Note: the PDK is modified. The flow below ran on ASAP7 with modified .lib files, in which the cells' delays, pin capacitances and power were randomly rescaled. The results are therefore not those of the original ASAP7. The other PDK files (.lef, .gds, wire RC) are unchanged.

[src/rtl/uart_rx_capture_ctrl.sv]
// UART receive capture: flow control, 16-entry byte log, display scan.
// Optional RX_ERR_STORE_EN: keep errored frames, tagged, in the log.
module uart_rx_capture_ctrl #(
    parameter int         DWELL      = 50000000,
    parameter logic [1:0] BIT_LENGTH = 2'b11,
    parameter logic       PARITY_EN  = 1'b0,
    parameter logic       ODD_PARITY = 1'b0
) (
    input  logic       m_clock,
    input  logic       p_reset,
    input  logic       rx_ready_i,
    input  logic [7:0] rx_data_i,
    input  logic       rx_parity_err_i,
    input  logic       rx_framing_err_i,
    input  logic       rx_operation_i,
    output logic       rx_enable_o,
    output logic [1:0] rx_bitlength_o,
    output logic       rx_parityen_o,
    output logic       rx_oddparity_o,
    input  logic       clear_i,
    input  logic       pop_i,
    input  logic       hold_i,
    output logic [4:0] count_o,
    output logic       full_o,
    output logic       empty_o,
    output logic [7:0] err_cnt_o,
    output logic [7:0] ovf_cnt_o,
    output logic       disp_valid_o,
    output logic [3:0] disp_idx_o,
    output logic [7:0] disp_data_o,
    output logic       disp_err_o
);

    localparam int DW = (DWELL > 2) ? $clog2(DWELL) : 1;
    localparam logic [DW-1:0] LAST = DW'(DWELL - 1);

    typedef enum logic [1:0] {RUN, DRAIN, STOP} flow_t;
    typedef enum logic {SCAN_IDLE, SCAN_SHOW} scan_t;

    logic [7:0]    r_mem [16];
    logic [3:0]    r_wr_ptr, r_rd_ptr;
    logic [4:0]    r_count;
    logic [7:0]    r_err_cnt, r_ovf_cnt;
    flow_t         r_flow, w_flow_nxt;
    logic          r_rx_enable;
    scan_t         r_scan, w_scan_nxt;
    logic [3:0]    r_pos, w_pos_nxt;
    logic [DW-1:0] r_dwell, w_dwell_nxt;
    logic          r_disp_valid;
    logic [3:0]    r_disp_idx;
    logic [7:0]    r_disp_data;

    logic w_err, w_full, w_empty, w_wr, w_pop, w_err_inc, w_ovf_inc;
    logic [3:0] w_disp_addr;

    assign w_err   = rx_parity_err_i | rx_framing_err_i;
    assign w_full  = (r_count == 5'd16);
    assign w_empty = (r_count == 5'd0);
    assign w_pop   = pop_i & ~w_empty & ~clear_i;
    assign w_disp_addr = r_rd_ptr + r_pos;

`ifdef RX_ERR_STORE_EN
    logic [15:0] r_tag;
    logic        r_disp_err;

    assign w_wr      = rx_ready_i & ~w_full & ~clear_i;
    assign w_err_inc = rx_ready_i & w_err & ~w_full & ~clear_i;
    assign w_ovf_inc = rx_ready_i & w_full & ~clear_i;

    always_ff @(posedge m_clock) begin
        if (w_wr) r_tag[r_wr_ptr] <= w_err;
    end

    always_ff @(posedge m_clock or negedge p_reset) begin
        if (!p_reset)                           r_disp_err <= 1'b0;
        else if (clear_i || r_scan == SCAN_IDLE) r_disp_err <= 1'b0;
        else                                    r_disp_err <= r_tag[w_disp_addr];
    end

    assign disp_err_o = r_disp_err;
`else
    // Errors take precedence over full: an errored frame never counts as overflow.
    assign w_wr      = rx_ready_i & ~w_err & ~w_full & ~clear_i;
    assign w_err_inc = rx_ready_i & w_err & ~clear_i;
    assign w_ovf_inc = rx_ready_i & ~w_err & w_full & ~clear_i;
    assign disp_err_o = 1'b0;
`endif

    always_ff @(posedge m_clock) begin
        if (w_wr) r_mem[r_wr_ptr] <= rx_data_i;
    end

    always_ff @(posedge m_clock or negedge p_reset) begin
        if (!p_reset) begin
            r_wr_ptr  <= 4'd0;
            r_rd_ptr  <= 4'd0;
            r_count   <= 5'd0;
            r_err_cnt <= 8'd0;
            r_ovf_cnt <= 8'd0;
        end else if (clear_i) begin
            r_wr_ptr  <= 4'd0;
            r_rd_ptr  <= 4'd0;
            r_count   <= 5'd0;
            r_err_cnt <= 8'd0;
            r_ovf_cnt <= 8'd0;
        end else begin
            if (w_wr)  r_wr_ptr <= r_wr_ptr + 4'd1;
            if (w_pop) r_rd_ptr <= r_rd_ptr + 4'd1;
            if (w_wr && !w_pop)      r_count <= r_count + 5'd1;
            else if (!w_wr && w_pop) r_count <= r_count - 5'd1;
            if (w_err_inc && r_err_cnt != 8'hFF) r_err_cnt <= r_err_cnt + 8'd1;
            if (w_ovf_inc && r_ovf_cnt != 8'hFF) r_ovf_cnt <= r_ovf_cnt + 8'd1;
        end
    end

    always_comb begin
        w_flow_nxt = r_flow;
        if (clear_i) begin
            w_flow_nxt = RUN;
        end else begin
            unique case (r_flow)
                RUN:     if (w_full) w_flow_nxt = DRAIN;
                DRAIN:   if (!w_full) w_flow_nxt = RUN;
                         else if (!rx_operation_i) w_flow_nxt = STOP;
                STOP:    if (!w_full) w_flow_nxt = RUN;
                default: w_flow_nxt = RUN;
            endcase
        end
    end

    always_ff @(posedge m_clock or negedge p_reset) begin
        if (!p_reset) begin
            r_flow      <= RUN;
            r_rx_enable <= 1'b1;
        end else begin
            r_flow      <= w_flow_nxt;
            r_rx_enable <= (w_flow_nxt != STOP);
        end
    end

    always_comb begin
        w_scan_nxt  = r_scan;
        w_pos_nxt   = r_pos;
        w_dwell_nxt = r_dwell;
        if (clear_i) begin
            w_scan_nxt  = SCAN_IDLE;
            w_pos_nxt   = 4'd0;
            w_dwell_nxt = '0;
        end else begin
            unique case (r_scan)
                SCAN_IDLE: begin
                    w_pos_nxt   = 4'd0;
                    w_dwell_nxt = '0;
                    if (!w_empty) w_scan_nxt = SCAN_SHOW;
                end
                SCAN_SHOW: begin
                    if (w_empty) begin
                        w_scan_nxt  = SCAN_IDLE;
                        w_pos_nxt   = 4'd0;
                        w_dwell_nxt = '0;
                    end else if (w_pop) begin
                        w_pos_nxt   = 4'd0;
                        w_dwell_nxt = '0;
                    end else if (!hold_i) begin
                        if (r_dwell == LAST) begin
                            w_dwell_nxt = '0;
                            w_pos_nxt = (({1'b0, r_pos} + 5'd1) >= r_count) ?
                                        4'd0 : r_pos + 4'd1;
                        end else begin
                            w_dwell_nxt = r_dwell + 1'b1;
                        end
                    end
                end
                default: w_scan_nxt = SCAN_IDLE;
            endcase
        end
    end

    always_ff @(posedge m_clock or negedge p_reset) begin
        if (!p_reset) begin
            r_scan       <= SCAN_IDLE;
            r_pos        <= 4'd0;
            r_dwell      <= '0;
            r_disp_valid <= 1'b0;
            r_disp_idx   <= 4'd0;
            r_disp_data  <= 8'd0;
        end else begin
            r_scan  <= w_scan_nxt;
            r_pos   <= w_pos_nxt;
            r_dwell <= w_dwell_nxt;
            if (clear_i || r_scan == SCAN_IDLE) begin
                r_disp_valid <= 1'b0;
                r_disp_idx   <= 4'd0;
                r_disp_data  <= 8'd0;
            end else begin
                r_disp_valid <= 1'b1;
                r_disp_idx   <= r_pos;
                r_disp_data  <= r_mem[w_disp_addr];
            end
        end
    end

    assign rx_enable_o    = r_rx_enable;
    assign rx_bitlength_o = BIT_LENGTH;
    assign rx_parityen_o  = PARITY_EN;
    assign rx_oddparity_o = ODD_PARITY;
    assign count_o        = r_count;
    assign full_o         = w_full;
    assign empty_o        = w_empty;
    assign err_cnt_o      = r_err_cnt;
    assign ovf_cnt_o      = r_ovf_cnt;
    assign disp_valid_o   = r_disp_valid;
    assign disp_idx_o     = r_disp_idx;
    assign disp_data_o    = r_disp_data;

endmodule

[config.mk]
export PLATFORM = asap7
export DESIGN_NAME = uart_rx_capture_ctrl
export DESIGN_NICKNAME = d
export VERILOG_FILES = /design/src/rtl/uart_rx_capture_ctrl.sv
export SDC_FILE = /design/constraint.sdc
export NUM_CORES = 1
export LEC_CHECK = 0
export ABC_CLOCK_PERIOD_IN_PS = 680
export BUFFER_PORTS_ARGS = -buffer_cell BUFx2_ASAP7_75t_R
export CORE_UTILIZATION = 62
export CORNER = TC
export DETAILED_ROUTE_END_ITERATION = 12
export GPL_TIMING_DRIVEN = 0
export PLACE_DENSITY = 0.82
export SYNTH_ARGS = -nofsm -noshare
export SYNTH_HDL_FRONTEND = slang
export SYNTH_SLANG_ARGS = --single-unit
export TC_NLDM_LIB_FILES = /design/modified/asap7sc7p5t_AO_RVT_TT_nldm_211120.lib /design/modified/asap7sc7p5t_INVBUF_RVT_TT_nldm_220122.lib /design/modified/asap7sc7p5t_OA_RVT_TT_nldm_211120.lib /design/modified/asap7sc7p5t_SIMPLE_RVT_TT_nldm_211120.lib /design/modified/asap7sc7p5t_SEQ_RVT_TT_nldm_220123.lib
[constraint.sdc]
# times in ps, capacitances in fF
create_clock -name m_clock -period 680 [get_ports m_clock]
set_input_delay 34 -clock m_clock [delete_from_list [all_inputs] [get_ports m_clock]]
set_output_delay 34 -clock m_clock [all_outputs]
set_load 1 [all_outputs]
[asap7_excerpts/config.mk]
# Excerpt of asap7/config.mk
# A value set with ?= is a default, which the design's own settings replace.
export DONT_USE_CELLS          = *x1p*_ASAP7* *xp*_ASAP7*
export DONT_USE_CELLS          += SDF* ICG*
export IO_PLACER_H             ?= M4
export IO_PLACER_V             ?= M5
export PLACE_DENSITY ?= 0.60
export MIN_ROUTING_LAYER       ?= M2
export MIN_CLK_ROUTING_LAYER   ?= M4
export MAX_ROUTING_LAYER       ?= M7
[asap7_excerpts/tech.lef]
# Excerpt of asap7/lef/asap7_tech_1x_201209.lef
LAYER M2
  TYPE ROUTING ;
  DIRECTION HORIZONTAL ;
  WIDTH 0.018 ;
  PITCH 0.045 0.036 ;
END M2
LAYER M3
  TYPE ROUTING ;
  DIRECTION VERTICAL ;
  PITCH 0.036 ;
  WIDTH 0.018 ;
END M3
LAYER M4
  TYPE ROUTING ;
  DIRECTION HORIZONTAL ;
  PITCH 0.048 ;
  WIDTH 0.024 ;
END M4
LAYER M5
  TYPE ROUTING ;
  DIRECTION VERTICAL ;
  PITCH 0.048 ;
  WIDTH 0.024 ;
END M5
LAYER M6
  TYPE ROUTING ;
  DIRECTION HORIZONTAL ;
  PITCH 0.064 ;
  WIDTH 0.032 ;
END M6
LAYER M7
  TYPE ROUTING ;
  DIRECTION VERTICAL ;
  PITCH 0.064 ;
  WIDTH 0.032 ;
  TYPE ROUTING ;
  DIRECTION VERTICAL ;
END M7
# Excerpt of asap7/lef/asap7sc7p5t_28_R_1x_220121a.lef
SITE asap7sc7p5t
  CLASS CORE ;
  SIZE 0.054 BY 0.270 ;
END asap7sc7p5t
[asap7_excerpts/setRC.tcl]
# Excerpt of asap7/setRC.tcl
# Resistance in kohm and capacitance in fF, per um of wire. Final timing uses extracted values instead.
set_layer_rc -layer M2 -resistance 4.62311E-02 -capacitance 1.84542E-01
set_layer_rc -layer M3 -resistance 3.63251E-02 -capacitance 1.53955E-01
set_layer_rc -layer M4 -resistance 2.03083E-02 -capacitance 1.89434E-01
set_layer_rc -layer M5 -resistance 1.93005E-02 -capacitance 1.71593E-01
set_layer_rc -layer M6 -resistance 1.18619E-02 -capacitance 1.76146E-01
set_layer_rc -layer M7 -resistance 1.25311E-02 -capacitance 1.47030E-01
set_wire_rc -signal -resistance 3.23151E-02 -capacitance 1.73323E-01
set_wire_rc -clock -resistance 5.13971E-02 -capacitance 1.44549E-01
[asap7_excerpts/modified/cells.lib]
/* Modified .lib (not the original ASAP7 values) */
/* Excerpt of the modified library that the flow read. Cells: for some kinds of gate, the type with
   the most total area after synthesis of run 1. It also covers part of the worst setup path after
   synthesis of run 1. Delay tables are given for some arcs of that path, cut to the rows and
   columns near its slews and loads. Where several tables fit an arc's edges, the slowest sets its
   delay; tables that set no delay on this path are left out. The other tables are samples, cut to
   their first index points. All files have the units and conditions of the first. Everything else
   is left out. */
/* /design/modified/asap7sc7p5t_AO_RVT_TT_nldm_211120.lib (modified) */
library (asap7sc7p5t_AO_RVT_TT_nldm_211120) {
  delay_model : table_lookup;
  capacitive_load_unit (1,ff);
  leakage_power_unit : "1pW";
  time_unit : "1ps";
  voltage_unit : "1V";
  nom_voltage : 0.7;
  lu_table_template (delay_template_7x7_x1) {
    variable_1 : input_net_transition;
    variable_2 : total_output_net_capacitance;
  }
  cell (AOI211x1_ASAP7_75t_R) {
    area : 0.17496;
    leakage_power () {
      value : 84.4768;
    }
    pin (Y) {
      direction : output;
      function : "(!A1 * !B * !C) + (!A2 * !B * !C)";
      timing () {
        related_pin : "A2";
        timing_sense : negative_unate;
        timing_type : combinational;
        cell_fall (delay_template_7x7_x1) {
          index_1 ("20, 40");
          index_2 ("2.88, 5.76, 11.52");
          values ( \
            "37.6422, 56.8228, 95.3411", \
            "45.3989, 64.8317, 103.031" \
          );
        }
      }
    }
    pin (A1) {
      direction : input;
      capacitance : 0.599587;
    }
    pin (A2) {
      direction : input;
      capacitance : 0.660692;
    }
    pin (B) {
      direction : input;
      capacitance : 0.642891;
    }
    pin (C) {
      direction : input;
      capacitance : 0.703859;
    }
  }
}
/* /design/modified/asap7sc7p5t_INVBUF_RVT_TT_nldm_220122.lib (modified) */
library (asap7sc7p5t_INVBUF_RVT_TT_nldm_211120) {
  lu_table_template (delay_template_7x7_x1) {
    variable_1 : input_net_transition;
    variable_2 : total_output_net_capacitance;
  }
  power_lut_template (power_template_7x7_x1) {
    variable_1 : input_transition_time;
    variable_2 : total_output_net_capacitance;
  }
  cell (BUFx2_ASAP7_75t_R) {
    area : 0.0729;
    leakage_power () {
      value : 156.89;
    }
    pin (Y) {
      direction : output;
      function : "A";
      timing () {
        related_pin : "A";
        timing_sense : positive_unate;
        timing_type : combinational;
        cell_rise (delay_template_7x7_x1) {
          index_1 ("5, 10");
          index_2 ("1.44, 2.88, 5.76");
          values ( \
            "17.6533, 21.1095, 27.3377", \
            "19.5063, 22.89, 29.2323" \
          );
        }
      }
      internal_power () {
        related_pin : "A";
        rise_power (power_template_7x7_x1) {
          index_1 ("5, 10, 20");
          index_2 ("1.44, 2.88, 5.76");
          values ( \
            "0.187696, 0.196672, 0.204778", \
            "0.18376, 0.191991, 0.201169", \
            "0.175566, 0.18082, 0.186714" \
          );
        }
      }
    }
    pin (A) {
      direction : input;
      capacitance : 0.36331;
    }
  }
  cell (INVx1_ASAP7_75t_R) {
    area : 0.04374;
    leakage_power () {
      value : 66.5064;
    }
    pin (Y) {
      direction : output;
      function : "!A";
      timing () {
        related_pin : "A";
        timing_sense : negative_unate;
        timing_type : combinational;
        cell_fall (delay_template_7x7_x1) {
          index_1 ("40, 80");
          index_2 ("0.72, 1.44");
          values ( \
            "22.8227, 30.6549", \
            "29.8549, 40.7948" \
          );
        }
      }
    }
    pin (A) {
      direction : input;
      capacitance : 0.508341;
    }
  }
}
/* /design/modified/asap7sc7p5t_OA_RVT_TT_nldm_211120.lib (modified) */
library (asap7sc7p5t_OA_RVT_TT_nldm_211120) {
  lu_table_template (delay_template_7x7_x1) {
    variable_1 : input_net_transition;
    variable_2 : total_output_net_capacitance;
  }
  cell (OA21x2_ASAP7_75t_R) {
    area : 0.10206;
    leakage_power () {
      value : 129.81;
    }
    pin (Y) {
      direction : output;
      function : "(A1 * B) + (A2 * B)";
    }
    pin (A1) {
      direction : input;
      capacitance : 0.42156;
    }
    pin (A2) {
      direction : input;
      capacitance : 0.444517;
    }
    pin (B) {
      direction : input;
      capacitance : 0.435217;
    }
  }
  cell (OAI21x1_ASAP7_75t_R) {
    area : 0.11664;
    pin (Y) {
      direction : output;
      function : "(!A1 * !A2) + (!B)";
      timing () {
        related_pin : "A2";
        timing_sense : negative_unate;
        timing_type : combinational;
        cell_rise (delay_template_7x7_x1) {
          index_1 ("10, 20, 40, 80");
          index_2 ("0.72, 1.44");
          values ( \
            "17.6533, 21.9477", \
            "21.379, 25.9851", \
            "26.8341, 32.332", \
            "34.5872, 41.299" \
          );
        }
      }
    }
    pin (A1) {
      direction : input;
      capacitance : 0.845424;
    }
    pin (A2) {
      direction : input;
      capacitance : 0.723898;
    }
    pin (B) {
      direction : input;
      capacitance : 0.950524;
    }
  }
}
/* /design/modified/asap7sc7p5t_SIMPLE_RVT_TT_nldm_211120.lib (modified) */
library (asap7sc7p5t_SIMPLE_RVT_TT_nldm_211120) {
  lu_table_template (delay_template_7x7_x1) {
    variable_1 : input_net_transition;
    variable_2 : total_output_net_capacitance;
  }
  power_lut_template (power_template_7x7_x1) {
    variable_1 : input_transition_time;
    variable_2 : total_output_net_capacitance;
  }
  cell (AND2x2_ASAP7_75t_R) {
    area : 0.08748;
    leakage_power () {
      value : 230.67;
    }
    pin (Y) {
      direction : output;
      function : "(A * B)";
    }
    pin (A) {
      direction : input;
      capacitance : 0.463993;
    }
    pin (B) {
      direction : input;
      capacitance : 0.505269;
    }
  }
  cell (AND4x1_ASAP7_75t_R) {
    area : 0.10206;
    pin (Y) {
      direction : output;
      function : "(A * B * C * D)";
      timing () {
        related_pin : "A";
        timing_sense : positive_unate;
        timing_type : combinational;
        cell_rise (delay_template_7x7_x1) {
          index_1 ("80, 160, 320");
          index_2 ("1.44, 2.88");
          values ( \
            "63.5903, 73.3009", \
            "78.2107, 87.964", \
            "99.0995, 109.078" \
          );
        }
      }
    }
    pin (A) {
      direction : input;
      capacitance : 0.570835;
    }
    pin (B) {
      direction : input;
      capacitance : 0.53042;
    }
    pin (C) {
      direction : input;
      capacitance : 0.527332;
    }
    pin (D) {
      direction : input;
      capacitance : 0.545068;
    }
  }
  cell (FAx1_ASAP7_75t_R) {
    area : 0.20412;
    leakage_power () {
      value : 263.114;
    }
    pin (CON) {
      direction : output;
      function : "(!A * !B) + (!A * !CI) + (!B * !CI)";
      timing () {
        related_pin : "CI";
        timing_sense : negative_unate;
        timing_type : combinational;
        when : "(!A * B)";
        cell_rise (delay_template_7x7_x1) {
          index_1 ("20, 40");
          index_2 ("1.44, 2.88");
          values ( \
            "28.693, 39.9937", \
            "35.2281, 46.5342" \
          );
        }
      }
    }
    pin (SN) {
      direction : output;
      function : "(A * B * !CI) + (A * !B * CI) + (!A * B * CI) + (!A * !B * !CI)";
    }
    pin (A) {
      direction : input;
      capacitance : 1.60772;
    }
    pin (B) {
      direction : input;
      capacitance : 1.7571;
    }
    pin (CI) {
      direction : input;
      capacitance : 1.31512;
    }
  }
  cell (NAND2x1_ASAP7_75t_R) {
    area : 0.08748;
    leakage_power () {
      value : 70.2513;
    }
    pin (Y) {
      direction : output;
      function : "(!A) + (!B)";
      timing () {
        related_pin : "A";
        timing_sense : negative_unate;
        timing_type : combinational;
        cell_rise (delay_template_7x7_x1) {
          index_1 ("5, 10, 20");
          index_2 ("0.72, 1.44, 2.88");
          values ( \
            "12.245, 15.7427, 22.5649", \
            "14.2691, 17.8817, 24.6811", \
            "18.5858, 22.1303, 29.014" \
          );
        }
      }
      internal_power () {
        related_pin : "B";
        rise_power (power_template_7x7_x1) {
          index_1 ("5, 10");
          index_2 ("0.72, 1.44");
          values ( \
            "0.236552, 0.245962", \
            "0.227246, 0.234618" \
          );
        }
      }
    }
    pin (A) {
      direction : input;
      capacitance : 0.742637;
    }
    pin (B) {
      direction : input;
      capacitance : 0.742748;
    }
  }
  cell (NOR2x1_ASAP7_75t_R) {
    area : 0.08748;
    leakage_power () {
      value : 116.529;
    }
    pin (Y) {
      direction : output;
      function : "(!A * !B)";
      timing () {
        related_pin : "A";
        timing_sense : negative_unate;
        timing_type : combinational;
        cell_rise (delay_template_7x7_x1) {
          index_1 ("5, 10, 20");
          index_2 ("0.72, 1.44, 2.88");
          values ( \
            "12.9146, 16.8187, 24.5098", \
            "15.0069, 18.9418, 26.6729", \
            "18.3289, 22.7074, 30.4799" \
          );
        }
      }
    }
    pin (A) {
      direction : input;
      capacitance : 0.921251;
    }
    pin (B) {
      direction : input;
      capacitance : 0.935806;
    }
  }
  cell (OR3x1_ASAP7_75t_R) {
    area : 0.08748;
    leakage_power () {
      value : 156.083;
    }
    pin (Y) {
      direction : output;
      function : "(A) + (B) + (C)";
      timing () {
        related_pin : "B";
        timing_sense : positive_unate;
        timing_type : combinational;
        cell_fall (delay_template_7x7_x1) {
          index_1 ("10, 20, 40");
          index_2 ("0.72, 1.44, 2.88");
          values ( \
            "47.1415, 53.0577, 62.8551", \
            "51.0941, 57.0128, 66.8045", \
            "58.4866, 64.4774, 74.3495" \
          );
        }
      }
    }
    pin (A) {
      direction : input;
      capacitance : 0.490952;
    }
    pin (B) {
      direction : input;
      capacitance : 0.459041;
    }
    pin (C) {
      direction : input;
      capacitance : 0.459279;
    }
  }
  cell (TIEHIx1_ASAP7_75t_R) {
    area : 0.04374;
    leakage_power () {
      value : 0.719003;
    }
    pin (H) {
      direction : output;
      function : "1";
    }
  }
  cell (XNOR2x2_ASAP7_75t_R) {
    area : 0.16038;
    leakage_power () {
      value : 342.979;
    }
    pin (Y) {
      direction : output;
      function : "(A * B) + (!A * !B)";
      timing () {
        related_pin : "A";
        timing_sense : positive_unate;
        timing_type : combinational;
        when : "B";
        cell_rise (delay_template_7x7_x1) {
          index_1 ("5, 10");
          index_2 ("1.44, 2.88, 5.76");
          values ( \
            "20.5566, 24.0258, 29.9835", \
            "21.6404, 25.1092, 31.0681" \
          );
        }
      }
    }
    pin (A) {
      direction : input;
      capacitance : 0.982382;
    }
    pin (B) {
      direction : input;
      capacitance : 0.949751;
    }
  }
}
/* /design/modified/asap7sc7p5t_SEQ_RVT_TT_nldm_220123.lib (modified) */
library (asap7sc7p5t_SEQ_RVT_TT_nldm_220123) {
  lu_table_template (delay_template_7x7) {
    variable_1 : input_net_transition;
    variable_2 : total_output_net_capacitance;
  }
  power_lut_template (passive_power_template_7x1) {
    variable_1 : input_transition_time;
  }
  cell (DFFASRHQNx1_ASAP7_75t_R) {
    area : 0.37908;
    pin (QN) {
      direction : output;
      function : "IQN";
      timing () {
        related_pin : "CLK";
        timing_sense : non_unate;
        timing_type : rising_edge;
        cell_rise (delay_template_7x7) {
          index_1 ("5, 10");
          index_2 ("2.88, 5.76");
          values ( \
            "98.8024, 120.245", \
            "101.43, 122.874" \
          );
        }
      }
    }
    pin (CLK) {
      direction : input;
      capacitance : 0.453641;
    }
    pin (D) {
      direction : input;
      capacitance : 0.550445;
    }
    pin (RESETN) {
      direction : input;
      capacitance : 0.724994;
    }
    pin (SETN) {
      direction : input;
      capacitance : 1.05786;
    }
    ff (IQN,IQNN) {
      clear : "!SETN";
      clocked_on : "CLK";
      next_state : "!D";
      preset : "!RESETN";
    }
  }
  cell (DFFHQNx1_ASAP7_75t_R) {
    area : 0.2916;
    leakage_power () {
      value : 174.6;
    }
    pin (QN) {
      direction : output;
      function : "IQN";
    }
    pin (CLK) {
      direction : input;
      capacitance : 0.465241;
      internal_power () {
        when : "(!D * !QN)";
        fall_power (passive_power_template_7x1) {
          index_1 ("5, 10");
          values ( \
            "0.975523, 0.969689" \
          );
        }
      }
    }
    pin (D) {
      direction : input;
      capacitance : 0.547646;
    }
    ff (IQN,IQNN) {
      clocked_on : "CLK";
      next_state : "!D";
    }
  }
}
The following results are with the modified .lib, not the original.
The excerpt's cells in the synthesized netlist of run 1
Instances and area: DFFHQNx1 (number 128, total area 37.325 µm²); DFFASRHQNx1 (number 76, total area 28.810 µm²); BUFx2 (number 230, total area 16.767 µm²); NAND2x1 (number 180, total area 15.746 µm²); OA21x2 (number 131, total area 13.370 µm²); AOI211x1 (number 37, total area 6.474 µm²); OR3x1 (number 70, total area 6.124 µm²); AND2x2 (number 59, total area 5.161 µm²); INVx1 (number 93, total area 4.068 µm²); OAI21x1 (number 18, total area 2.100 µm²); XNOR2x2 (number 13, total area 2.085 µm²); NOR2x1 (number 16, total area 1.400 µm²); FAx1 (number 4, total area 0.816 µm²); AND4x1 (number 6, total area 0.612 µm²); TIEHIx1 (number 1, total area 0.044 µm²); types not in the excerpt (25) (number 167, total area 18.823 µm²); all cells (number 1229, total area 159.724 µm²).

Worst setup path after synthesis of run 1, arc by arc
No wires, ideal clock.

Path kind: reg-to-reg. Launch clock arrival: 0.0 ps.

Arcs: DFFASRHQNx1 (arc CLK -> QN, edges rise -> rise, input transition 0.0 ps, load capacitance 5.00 fF, cell delay 112.0 ps); AND4x1 (arc A -> Y, edges rise -> rise, input transition 86.6 ps, load capacitance 1.77 fF, cell delay 67.0 ps); AOI211x1 (arc A2 -> Y, edges rise -> fall, input transition 34.1 ps, load capacitance 5.36 fF, cell delay 59.8 ps); AND2x2 (arc A -> Y, edges fall -> fall, input transition 91.4 ps, load capacitance 3.07 fF, cell delay 65.1 ps); FAx1 (arc CI -> CON, edges fall -> rise, input transition 24.4 ps, load capacitance 1.59 fF, cell delay 31.3 ps); INVx1 (arc A -> Y, edges rise -> fall, input transition 59.8 ps, load capacitance 1.32 fF, cell delay 34.0 ps); FAx1 (arc CI -> CON, edges fall -> rise, input transition 38.1 ps, load capacitance 1.68 fF, cell delay 36.5 ps); INVx1 (arc A -> Y, edges rise -> fall, input transition 53.0 ps, load capacitance 1.18 fF, cell delay 30.8 ps); OR3x1 (arc B -> Y, edges fall -> fall, input transition 34.3 ps, load capacitance 0.95 fF, cell delay 58.3 ps); OAI21x1 (arc B -> Y, edges fall -> rise, input transition 23.4 ps, load capacitance 0.71 fF, cell delay 16.0 ps); AOI22x1 (arc B1 -> Y, edges rise -> fall, input transition 29.3 ps, load capacitance 0.72 fF, cell delay 16.5 ps); OAI21x1 (arc A2 -> Y, edges fall -> rise, input transition 26.5 ps, load capacitance 0.55 fF, cell delay 22.0 ps).

Arrival: 549.3 ps. Data required time: 640.8 ps. Slack: 91.5 ps.

The following results are with the modified .lib, not the original.
==> results of run 1 <==
[per-layer routing]
layer / up-vias / routed length, um / track usage
M2: 5925 / 1140 / 0.2742
M5: 2 / 85 / 0.02715
M1: 4198 / - / -
M7: - / 0 / 0
M6: 0 / 0 / 0
M4: 91 / 333 / 0.02734
M3: 620 / 1562 / 0.2420
[Yosys cell counts (7+ instances only)]
| cell type | instances | area (um^2) |
|---|---|---|
| BUFx2 | 230 | 16.77 |
| NAND2x1 | 180 | 15.75 |
| OA21x2 | 131 | 13.37 |
| DFFHQNx1 | 128 | 37.32 |
| INVx1 | 93 | 4.068 |
| DFFASRHQNx1 | 76 | 28.81 |
| OR3x1 | 70 | 6.124 |
| AND2x2 | 59 | 5.161 |
| AOI211x1 | 37 | 6.474 |
| AND3x1 | 36 | 3.149 |
| OA211x2 | 36 | 4.199 |
| OAI21x1 | 18 | 2.100 |
| NOR2x1 | 16 | 1.400 |
| OR2x2 | 15 | 1.312 |
| OR4x1 | 13 | 1.327 |
| XNOR2x2 | 13 | 2.085 |
| AO21x1 | 10 | 0.8748 |
| XOR2x2 | 9 | 1.443 |
| AO33x2 | 8 | 1.166 |
| OR5x1 | 7 | 0.8165 |
[sequential cells by signal (all words and copies together) (netlist names)]
signal and cells:
count_o 5, disp_data_o 8, disp_idx_o 4, disp_valid_o 1
err_cnt_o 8, ovf_cnt_o 8, r_dwell 26, r_flow 2
r_mem 128, r_pos 4, r_rd_ptr 4, r_scan 1
r_wr_ptr 4, rx_enable_o 1
[how the worst max path moves through the flow]
stage | end | startpoint | depth (start not counted) | slack [ps]
after global placement | count_o[3] | count_o[1] | 11 | 55
after floorplan | count_o[3] | count_o[1] | 11 | 91
after CTS | count_o[3] | count_o[1] | 11 | 33
after global routing | count_o[3] | count_o[1] | 11 | 5
after detailed placement | count_o[3] | count_o[1] | 11 | 43
final | count_o[3] | count_o[1] | 11 | 33
[metrics by stage]
step / worst slack [ps] / std cells
finish: 33.33 / 1554
global route: 5.132 / 1554
CTS: 33.12 / 1554
detailed placement: 42.71 / 1480
global placement: 54.97 / 1478
floorplan: 91.50 / 1308
[cell type report]
cell class                 instances  area, um^2  share of cell area
buffer                           235       17.32             0.09637
clock buffer                      49       7.115             0.03958
clock inverter                    13      0.6998            0.003894
inverter                          94       4.126             0.02296
multi-input combinational        694       72.05              0.4009
sequential                       204       66.13              0.3679
tap                              118       3.441             0.01914
tie                               81       3.543             0.01971
timing repair buffer              66       5.307             0.02953
[cells in the final DEF, fill, tap and decap left out, drive strengths merged]
master       n
AND2        61
AND3        36
AND4         6
AND5         6
AO21        10
AO211        1
AO22         1
AO221        1
AO31         1
AO33         8
AOI21        4
AOI211      37
AOI22        1
BUF        350
DFFASRHQN   76
DFFHQN     128
FA           4
INV        107
MAJ          1
NAND2      180
NAND3        3
NOR2        16
NOR3         4
OA21       131
OA211       36
OA22         1
OAI21       18
OR2         15
OR3         70
OR4         13
OR5          7
TIEHI       78
TIELO        3
XNOR2       13
XOR2         9
[timing repair]
action                                  CTS  global route
endpoints found under the hold margin    29             0
endpoints found under the setup margin    0             1
hold buffers                             12             0
[critical path: stages (launching register included)]
cell and delay (ps):
DFFASRHQNx1 123, AND4x1 72, AOI211x1 69, AND2x2 72, FAx1 36, INVx1 38
FAx1 43, INVx1 35, OR3x1 61, OAI21x1 17, AOI22x1 18, OAI21x1 25
[kinds of logic (layout without fill, tap and decap cells)]
kind of cell	after synthesis	in the layout	share of synthesized area
AO/OA/AOI/OAI	250	250	0.1859
XOR/XNOR	22	22	0.02209
adder cells (fa/ha/maj)	5	5	0.005933
buffers and inverters	329	457	0.1343
flip-flops	204	204	0.4141
other	2	81	0.0005477
AND/OR/NAND/NOR	417	417	0.2372
[power by group]
group	switching, W	internal (W)	total (W)
Combinational	0.000146	0.000179	0.000325
Clock	0.000127	0.000216	0.000343
Sequential	0.0000154	0.000582	0.000597
==> flow_summary.yaml, run 1 <==
placed_design:
  io_buffers: 52
  placed_cell_area_um2: 171.1
  dp_hpwl_um: 2209
  place.gp.congestion: 0.5945
global_route:
  grt_pass1_vias: 9986
  grt-ovfl-total: 0
  grt_pass1_wl_um: 4924
  grtUsageTotal: 0.1167
  grt_max_degree: 32
drt:
  wl_per_cell_um: 2.009
  route.vias.total: 10836
  totalWireLength_um: 3122
  ant_nets: 0
  routed_via_density: 6.973
  drtIter0Drc: 256
  drcViolationCount: 0
  dr.pass1.iters: 4
clocking:
  clock-root-buffer: "BUFx4"
  clk_latency_ps: 89
  cts_tree: "done"
  path_clk_slew_ps: 13
  clkSinkCount: 204
  ctsResizeCount: 0
  cts_max_level: 2
  cts_buffers: 35
  clk_path_buf_depth: 3
  postCtsSetupBuffers: 0
cells_and_area:
  antenna_cells: 0
  area_growth_pct: 12.53
  stdcell_area_um2: 179.7
  fill_cells: 1320
  fin_util: 0.7059
  fin_nets: 1432
  drive_above_1_share: 0.4443
timing:
  rsz0062_at_grt: "false"
  maxSlewViolCount: 0
  post-route-period-util: 0.9510
  worstMarginPinSlew_ps: 125.4
  relSlewSlack: 0.6082
  setup_viol: 0
  finalCriticalPeriod_ps: 646.7
  fin_tns_setup_ps: 0
  fmax_ghz: 1.546
  holdWs_ps: 3.641
  clock_skew_ps: 5.752
  finalHoldViolations: 0
hold_path:
  whs_endpoint: "disp_valid_o"
  hp-class: "in2reg"
  min_from: "clear_i"
  worstHoldPathCells: 3
yosys:
  avgSynthCellArea_um2: 0.1300
  synthArstFlopShare: 0.3725
  yosysUniqueCellTypes: 40
  synth-seq-cells: 204
  syn_inst: 1229
  synth_seq_area_share: 0.4141
  synth_ff_type: "DFFHQNx1"
  yosysWarnings: 1
  mappedNetlistArea_um2: 159.7
power_and_ir_drop:
  leakagePower_nw: 171.3
  power_w: 0.001265
  max-vdd-ir-drop_v: 0.004445
  p_per_area_nw_per_um2: 7037
floorplan:
  die_h_um: 18.05
  core_area_um2: 254.6
  rows: 59
  initial_core_util: 0.6273
  dieArea_um2: 325.8
  die_w_um: 18.05
  io_pins: 59
flow_run:
  drv_cap: 0
critical_path:
  cp.required_ps: 732
  ff2ff_setup_slack_ps: 33
  r2r_cells: 11
  crit_arrival_ps: 699
  crit_path_end_kind: "register"
  reg2reg_to: "count_o[3]"
  start_kind: "register"
  r2r_start: "count_o[1]"
  critPathKind: "reg2reg"
  path_max_fanout: 9
outcome:
  run_status: "finished, final reports clean"
Power figures use the tool's default switching activity.
==> run 2: changes to the inputs <==
--- a/config.mk
+++ b/config.mk
@@ -5,6 +5,7 @@
 export SDC_FILE = /design/constraint.sdc
 export NUM_CORES = 1
 export LEC_CHECK = 0
+export ABC_AREA = 1
 export ABC_CLOCK_PERIOD_IN_PS = 680
 export BUFFER_PORTS_ARGS = -buffer_cell BUFx2_ASAP7_75t_R
 export CORE_UTILIZATION = 62
The following results are with the modified .lib, not the original.
==> flow_summary.yaml, run 2 <==
global_route:
  grt_pass1_wl_um: 5385
  grt-ovfl-total: 0
  grtUsageTotal: 0.1206
  grt_pass1_vias: 10844
  grt_max_degree: 31
yosys:
  yosysUniqueCellTypes: 38
  syn_inst: 1358
  synth_ff_type: "DFFHQNx1"
  ys_top_cells_by_area: "DFFHQNx1, DFFASRHQNx1, NAND2x1"
  ys_top_cells_by_count: "NAND2x1, AO21x1, INVx1, DFFHQNx1, BUFx2"
  synth_most_common_cell: "NAND2x1"
  yosys.area_share.simple: 0.2677
  mappedNetlistArea_um2: 170.5
  synth_comb_area_leader: "simple AND/OR/NAND/NOR gates"
  synthArstFlopShare: 0.3725
  avgSynthCellArea_um2: 0.1256
  yosys.area.top_type_share: 0.2189
  synth-compound-area-share: 0.2361
  yosysTopAreaCell: "DFFHQNx1"
  yosys.area_share.adder: 0.004788
  yosysWarnings: 1
  synth_seq_area_share: 0.3878
  synth_xor_area_frac: 0.01034
  synth-seq-cells: 204
placed_design:
  place.gp.congestion: 0.5755
  placed_cell_area_um2: 181.5
  dp_hpwl_um: 2435
  io_buffers: 45
timing:
  setup_viol: 0
  worstMarginPinSlew_ps: 148.2
  maxSlewViolCount: 0
  finalHoldViolations: 0
  rsz0062_at_grt: "false"
  post-route-period-util: 0.8623
  relSlewSlack: 0.5370
  fin_tns_setup_ps: 0
  fmax_ghz: 1.706
  finalCriticalPeriod_ps: 586.3
  holdWs_ps: 3.901
  clock_skew_ps: 7.069
power_and_ir_drop:
  leakagePower_nw: 160.1
  p_comb_frac: 0.289
  p_seq_frac: 0.435
  p_int_w: 0.001019
  clock_power_share: 0.276
  p_switching_w: 0.0003105
  p_per_area_nw_per_um2: 6926
  netSwitchingFraction: 0.2335
  max-vdd-ir-drop_v: 0.004870
cells_and_area:
  reg_top3: "r_mem: 128 flops, r_dwell: 26 flops"
  antenna_cells: 0
  final_cell_mix: "NAND2x1, AO21x1, INVx1"
  largest-register: "r_mem"
  stdcell_area_um2: 192.0
  area_growth_pct: 12.57
  drive_above_1_share: 0.2145
  largest_register_ffs: 128
  layout_commonest_cell: "NAND2x1"
  fill_cells: 1377
  fin_nets: 1571
clocking:
  cts_buffers: 36
  cts_max_level: 2
  cts_tree: "done"
  postCtsSetupBuffers: 0
  clk_latency_ps: 93
  path_clk_slew_ps: 14
  clk_path_buf_depth: 3
  ctsResizeCount: 0
  clkSinkCount: 204
  clock-root-buffer: "BUFx4"
critical_path:
  crit_path_end_kind: "register"
  cp.required_ps: 729
  slowest_stage: "FAx1"
  start_kind: "register"
  path_max_fanout: 10
  crit_top_cell: "AO21x1"
  critPathKind: "reg2reg"
  crit_chain: "BUFx2, INVx1, NAND2x1, FAx1, INVx1, BUFx2, AO21x1, AO21x1, AO21x1, AO21x1, AOI21x1"
  max_stage_delay_ps: 104
  crit_arrival_ps: 636
drt:
  drcViolationCount: 0
  ant_nets: 0
  totalWireLength_um: 3404
  wl_per_cell_um: 2.005
  dr.pass1.iters: 6
  routed_via_density: 6.928
  drtIter0Drc: 248
  route.vias.total: 11763
floorplan:
  dieArea_um2: 345.4
  die_w_um: 18.59
  rows: 61
  io_pins: 59
  initial_core_util: 0.6266
  die_h_um: 18.59
  core_area_um2: 272.2
flow_run:
  drv_cap: 0
outcome:
  run_status: "finished, final reports clean"
hold_path:
  hp-class: "in2async"
-- run 2: cell type report --
cell class,count,area (um^2),share of cell area
buffer,98,7.888,0.04109
clock buffer,47,7.450,0.03881
tap,122,3.558,0.01853
sequential,204,66.13,0.3445
clock inverter,17,1.006,0.005240
timing repair buffer,75,5.963,0.03106
tie,81,3.543,0.01846
inverter,169,7.932,0.04132
multi-input combinational,885,88.50,0.4610
-- run 2: cell families (layout without fill, tap and decap cells) --
| kind of cell | Yosys count | in the layout |
|---|---|---|
| AO/OA/AOI/OAI | 407 | 407 |
| XOR/XNOR | 11 | 11 |
| adder cells (fa/ha/maj) | 4 | 4 |
| buffers and inverters | 267 | 406 |
| flip-flops | 204 | 204 |
| other | 2 | 81 |
| AND/OR/NAND/NOR | 463 | 463 |
-- run 2: worst paths after layout --
kind                             startpoint        endpoint  slack [ps]  depth (start not counted)
min in group m_clock       rx_framing_err_i    err_cnt_o[7]           8                          4
setup / recovery                   r_pos[0]  disp_data_o[4]          94                         11
hold reg to reg                err_cnt_o[6]    err_cnt_o[6]          83                          1
max in group asynchronous           p_reset     rx_enable_o         622                          6
setup reg to reg                   r_pos[0]  disp_data_o[4]          94                         11
hold / removal                      p_reset    err_cnt_o[0]           4                          5
-- run 2: metal layers --
metal | wire length (um) | vias up | GRT usage
M7 | 0 | - | 0
M6 | 0 | 0 | 0
M5 | 74 | 0 | 0.02176
M4 | 347 | 79 | 0.02341
M3 | 1777 | 653 | 0.2631
M2 | 1204 | 6433 | 0.2767
M1 | - | 4598 | -
-- run 2: worst max-delay path, delay by kind of cell, from the launching register on --
family	cells	cell delay, ps
AO/OA/AOI/OAI	5	134
adder cells (fa/ha/maj)	1	104
buffers and inverters	4	195
flip-flops	1	79
AND/OR/NAND/NOR	1	29
-- run 2: timing repair --
action	4_1_cts	5_1_grt
hold buffers	27	1
endpoints found under the hold margin	101	1
endpoints found under the setup margin	0	0
-- run 2: stage by stage --
step | std cells | utilization | total power (W) | setup WS [ps]
floorplan | 1437 | - | 0.0009047 | 162.3
global placement | 1604 | 0.6645 | 0.0009648 | 114.3
detailed placement | 1606 | 0.6668 | 0.0009686 | 115.8
CTS | 1697 | 0.7051 | 0.001329 | 106.2
global route | 1698 | 0.7054 | 0.001360 | 80.77
finish | 1698 | 0.7054 | 0.001330 | 93.67
-- run 2: power groups by stage --
stage / Clock, W / Combinational (W) / Sequential [W]
floorplan: 0 / 0.000315 / 0.000589
global placement: 0 / 0.000373 / 0.000591
detailed placement: 0 / 0.000377 / 0.000591
CTS: 0.000369 / 0.000381 / 0.000578
global route: 0.000384 / 0.000398 / 0.000578
finish: 0.000367 / 0.000384 / 0.000578
==> run 3: changes to the inputs <==
--- a/config.mk
+++ b/config.mk
@@ -6,13 +6,13 @@
 export NUM_CORES = 1
 export LEC_CHECK = 0
 export ABC_AREA = 1
-export ABC_CLOCK_PERIOD_IN_PS = 680
+export ABC_CLOCK_PERIOD_IN_PS = 690
 export BUFFER_PORTS_ARGS = -buffer_cell BUFx2_ASAP7_75t_R
-export CORE_UTILIZATION = 62
+export CORE_UTILIZATION = 65
 export CORNER = TC
 export DETAILED_ROUTE_END_ITERATION = 12
 export GPL_TIMING_DRIVEN = 0
-export PLACE_DENSITY = 0.82
+export PLACE_DENSITY = 0.86
 export SYNTH_ARGS = -nofsm -noshare
 export SYNTH_HDL_FRONTEND = slang
 export SYNTH_SLANG_ARGS = --single-unit
==> constraint.sdc (replaced) <==
# times in ps, capacitances in fF
create_clock -name m_clock -period 690 [get_ports m_clock]
set_input_delay 34.5 -clock m_clock [delete_from_list [all_inputs] [get_ports m_clock]]
set_output_delay 34.5 -clock m_clock [all_outputs]
set_load 1 [all_outputs]
The following results are with the modified .lib, not the original.
==> flow_summary.yaml, run 3 (synthesis results as in run 2) <==
outcome:
  run_status: "finished, final reports clean"
placed_design:
  io_buffers: 45
  dp_cells: 1602
  dp_hpwl_um: 2448
  place.gp.congestion: 0.5739
drt:
  wl_per_cell_um: 2.056
  dr.pass1.iters: 4
  totalWireLength_um: 3481
  drtIter0Drc: 249
  route.vias.total: 11859
  routed_via_density: 7.005
  ant_nets: 0
  drcViolationCount: 0
hold_path:
  min_from: "clear_i"
  whs_endpoint: "disp_valid_o"
  hp-class: "in2reg"
  worstHoldPathCells: 4
clocking:
  clock-root-buffer: "BUFx4"
  clk_path_buf_depth: 3
  clkSinkCount: 204
  path_clk_slew_ps: 13
  clk_latency_ps: 90
  cts_tree: "done"
  cts_max_level: 2
  cts_buffers: 35
  postCtsSetupBuffers: 0
  cts_hold_buf: 28
  ctsResizeCount: 0
critical_path:
  slowest_stage: "FAx1"
  r2r_cells: 11
  max_stage_delay_ps: 110
  start_kind: "register"
  path_buf_inv: 4
  r2r_start: "r_pos[0]"
  cpLargestDelayFamily: "buffers and inverters"
  crit_arrival_ps: 645
  crit_path_end_kind: "register"
  path_max_fanout: 10
  reg2reg_to: "disp_data_o[4]"
  ff2ff_setup_slack_ps: 94
  critPathKind: "reg2reg"
  crit_chain: "BUFx2, INVx1, NAND2x1, FAx1, INVx1, BUFx2, AO21x1, AO21x1, AO21x1, AO21x1, AOI21x1"
  crit_start: "r_pos[0]"
  crit_top_cell: "AO21x1"
  cp.required_ps: 739
cells_and_area:
  area_growth_pct: 12.53
  drive_above_1_share: 0.2140
  finalNonFillerCells: 1693
  antenna_cells: 0
  final_cell_mix: "NAND2x1, AO21x1, INVx1"
  largest_register_ffs: 128
  reg_top3: "r_mem: 128 flops, r_dwell: 26 flops"
  fin_nets: 1570
  layout_commonest_cell: "NAND2x1"
  largest-register: "r_mem"
flow_run:
  drv_cap: 0
timing:
  finalCriticalPeriod_ps: 596.1
  setup_viol: 0
  fin_tns_setup_ps: 0
  rsz0062_at_grt: "false"
  finalHoldViolations: 0
  relSlewSlack: 0.5335
  clock_skew_ps: 6.446
  post-route-period-util: 0.8640
  fmax_ghz: 1.677
  worstMarginPinSlew_ps: 149.3
  maxSlewViolCount: 0
global_route:
  grt_pass1_wl_um: 5489
  grt_max_degree: 32
  grt_pass1_vias: 10994
  grtUsageTotal: 0.1293
  grt-ovfl-total: 0
floorplan:
  dieArea_um2: 331.1
  die_w_um: 18.20
  io_pins: 59
  die_h_um: 18.20
  core_area_um2: 257.2
  initial_core_util: 0.6631
  rows: 59
power_and_ir_drop:
  max-vdd-ir-drop_v: 0.004314
  leakagePower_nw: 160.1
  p_per_area_nw_per_um2: 6841
## run 3: worst max-delay path by stage
stage / to / slack (ps) / cells after the start
4_1_cts: disp_data_o[4] / 118 / 11
5_1_grt: disp_data_o[4] / 85 / 11
3_5_place_dp: disp_data_o[4] / 133 / 11
3_3_place_gp: disp_data_o[4] / 135 / 11
2_1_floorplan: count_o[4] / 172 / 13
6_report: disp_data_o[4] / 94 / 11
## run 3: metrics by stage
stage,utilization,setup WS (ps),hold WS [ps],total power (W),instance area [um^2]
2_1_floorplan,-,172.3,-6.035,0.0008916,174.0
3_3_place_gp,0.7026,135.3,60.27,0.0009489,180.7
3_5_place_dp,0.7051,133.0,33.24,0.0009523,181.4
4_1_cts,0.7462,117.5,0.9110,0.001309,191.9
5_1_grt,0.7462,85.46,0.4125,0.001340,191.9
6_report,0.7462,93.87,2.734,0.001313,191.9
## run 3: final cells by class
type                       count  area (um^2)
inverter                     169        7.932
tie                           81        3.543
multi-input combinational    885        88.50
sequential                   204        66.13
clock buffer                  46        7.596
clock inverter                17       0.9185
fill                        1291        65.29
tap                          118        3.441
timing repair buffer          75        5.963
buffer                        98        7.888
## run 3: power by group
| group | switching, W | internal, W |
|---|---|---|
| registers | 0.0000104 | 0.000559 |
| clock network | 0.000129 | 0.000237 |
| logic | 0.000166 | 0.000212 |
| total | 0.000305 | 0.00101 |
## run 3: metal layers
layer / global-route usage / vias to the layer above / wire (um)
M6: 0 / 0 / 0
M2: 0.2932 / 6421 / 1148
M1: - / 4596 / -
M7: 0 / - / 0
M5: 0.01928 / 0 / 68
M3: 0.2855 / 757 / 1844
M4: 0.02858 / 85 / 419
## run 3: tightest hold or removal path: stages
cell	delay, ps
BUFx2	13
BUFx2	16
BUFx2	17
NOR2x1	24
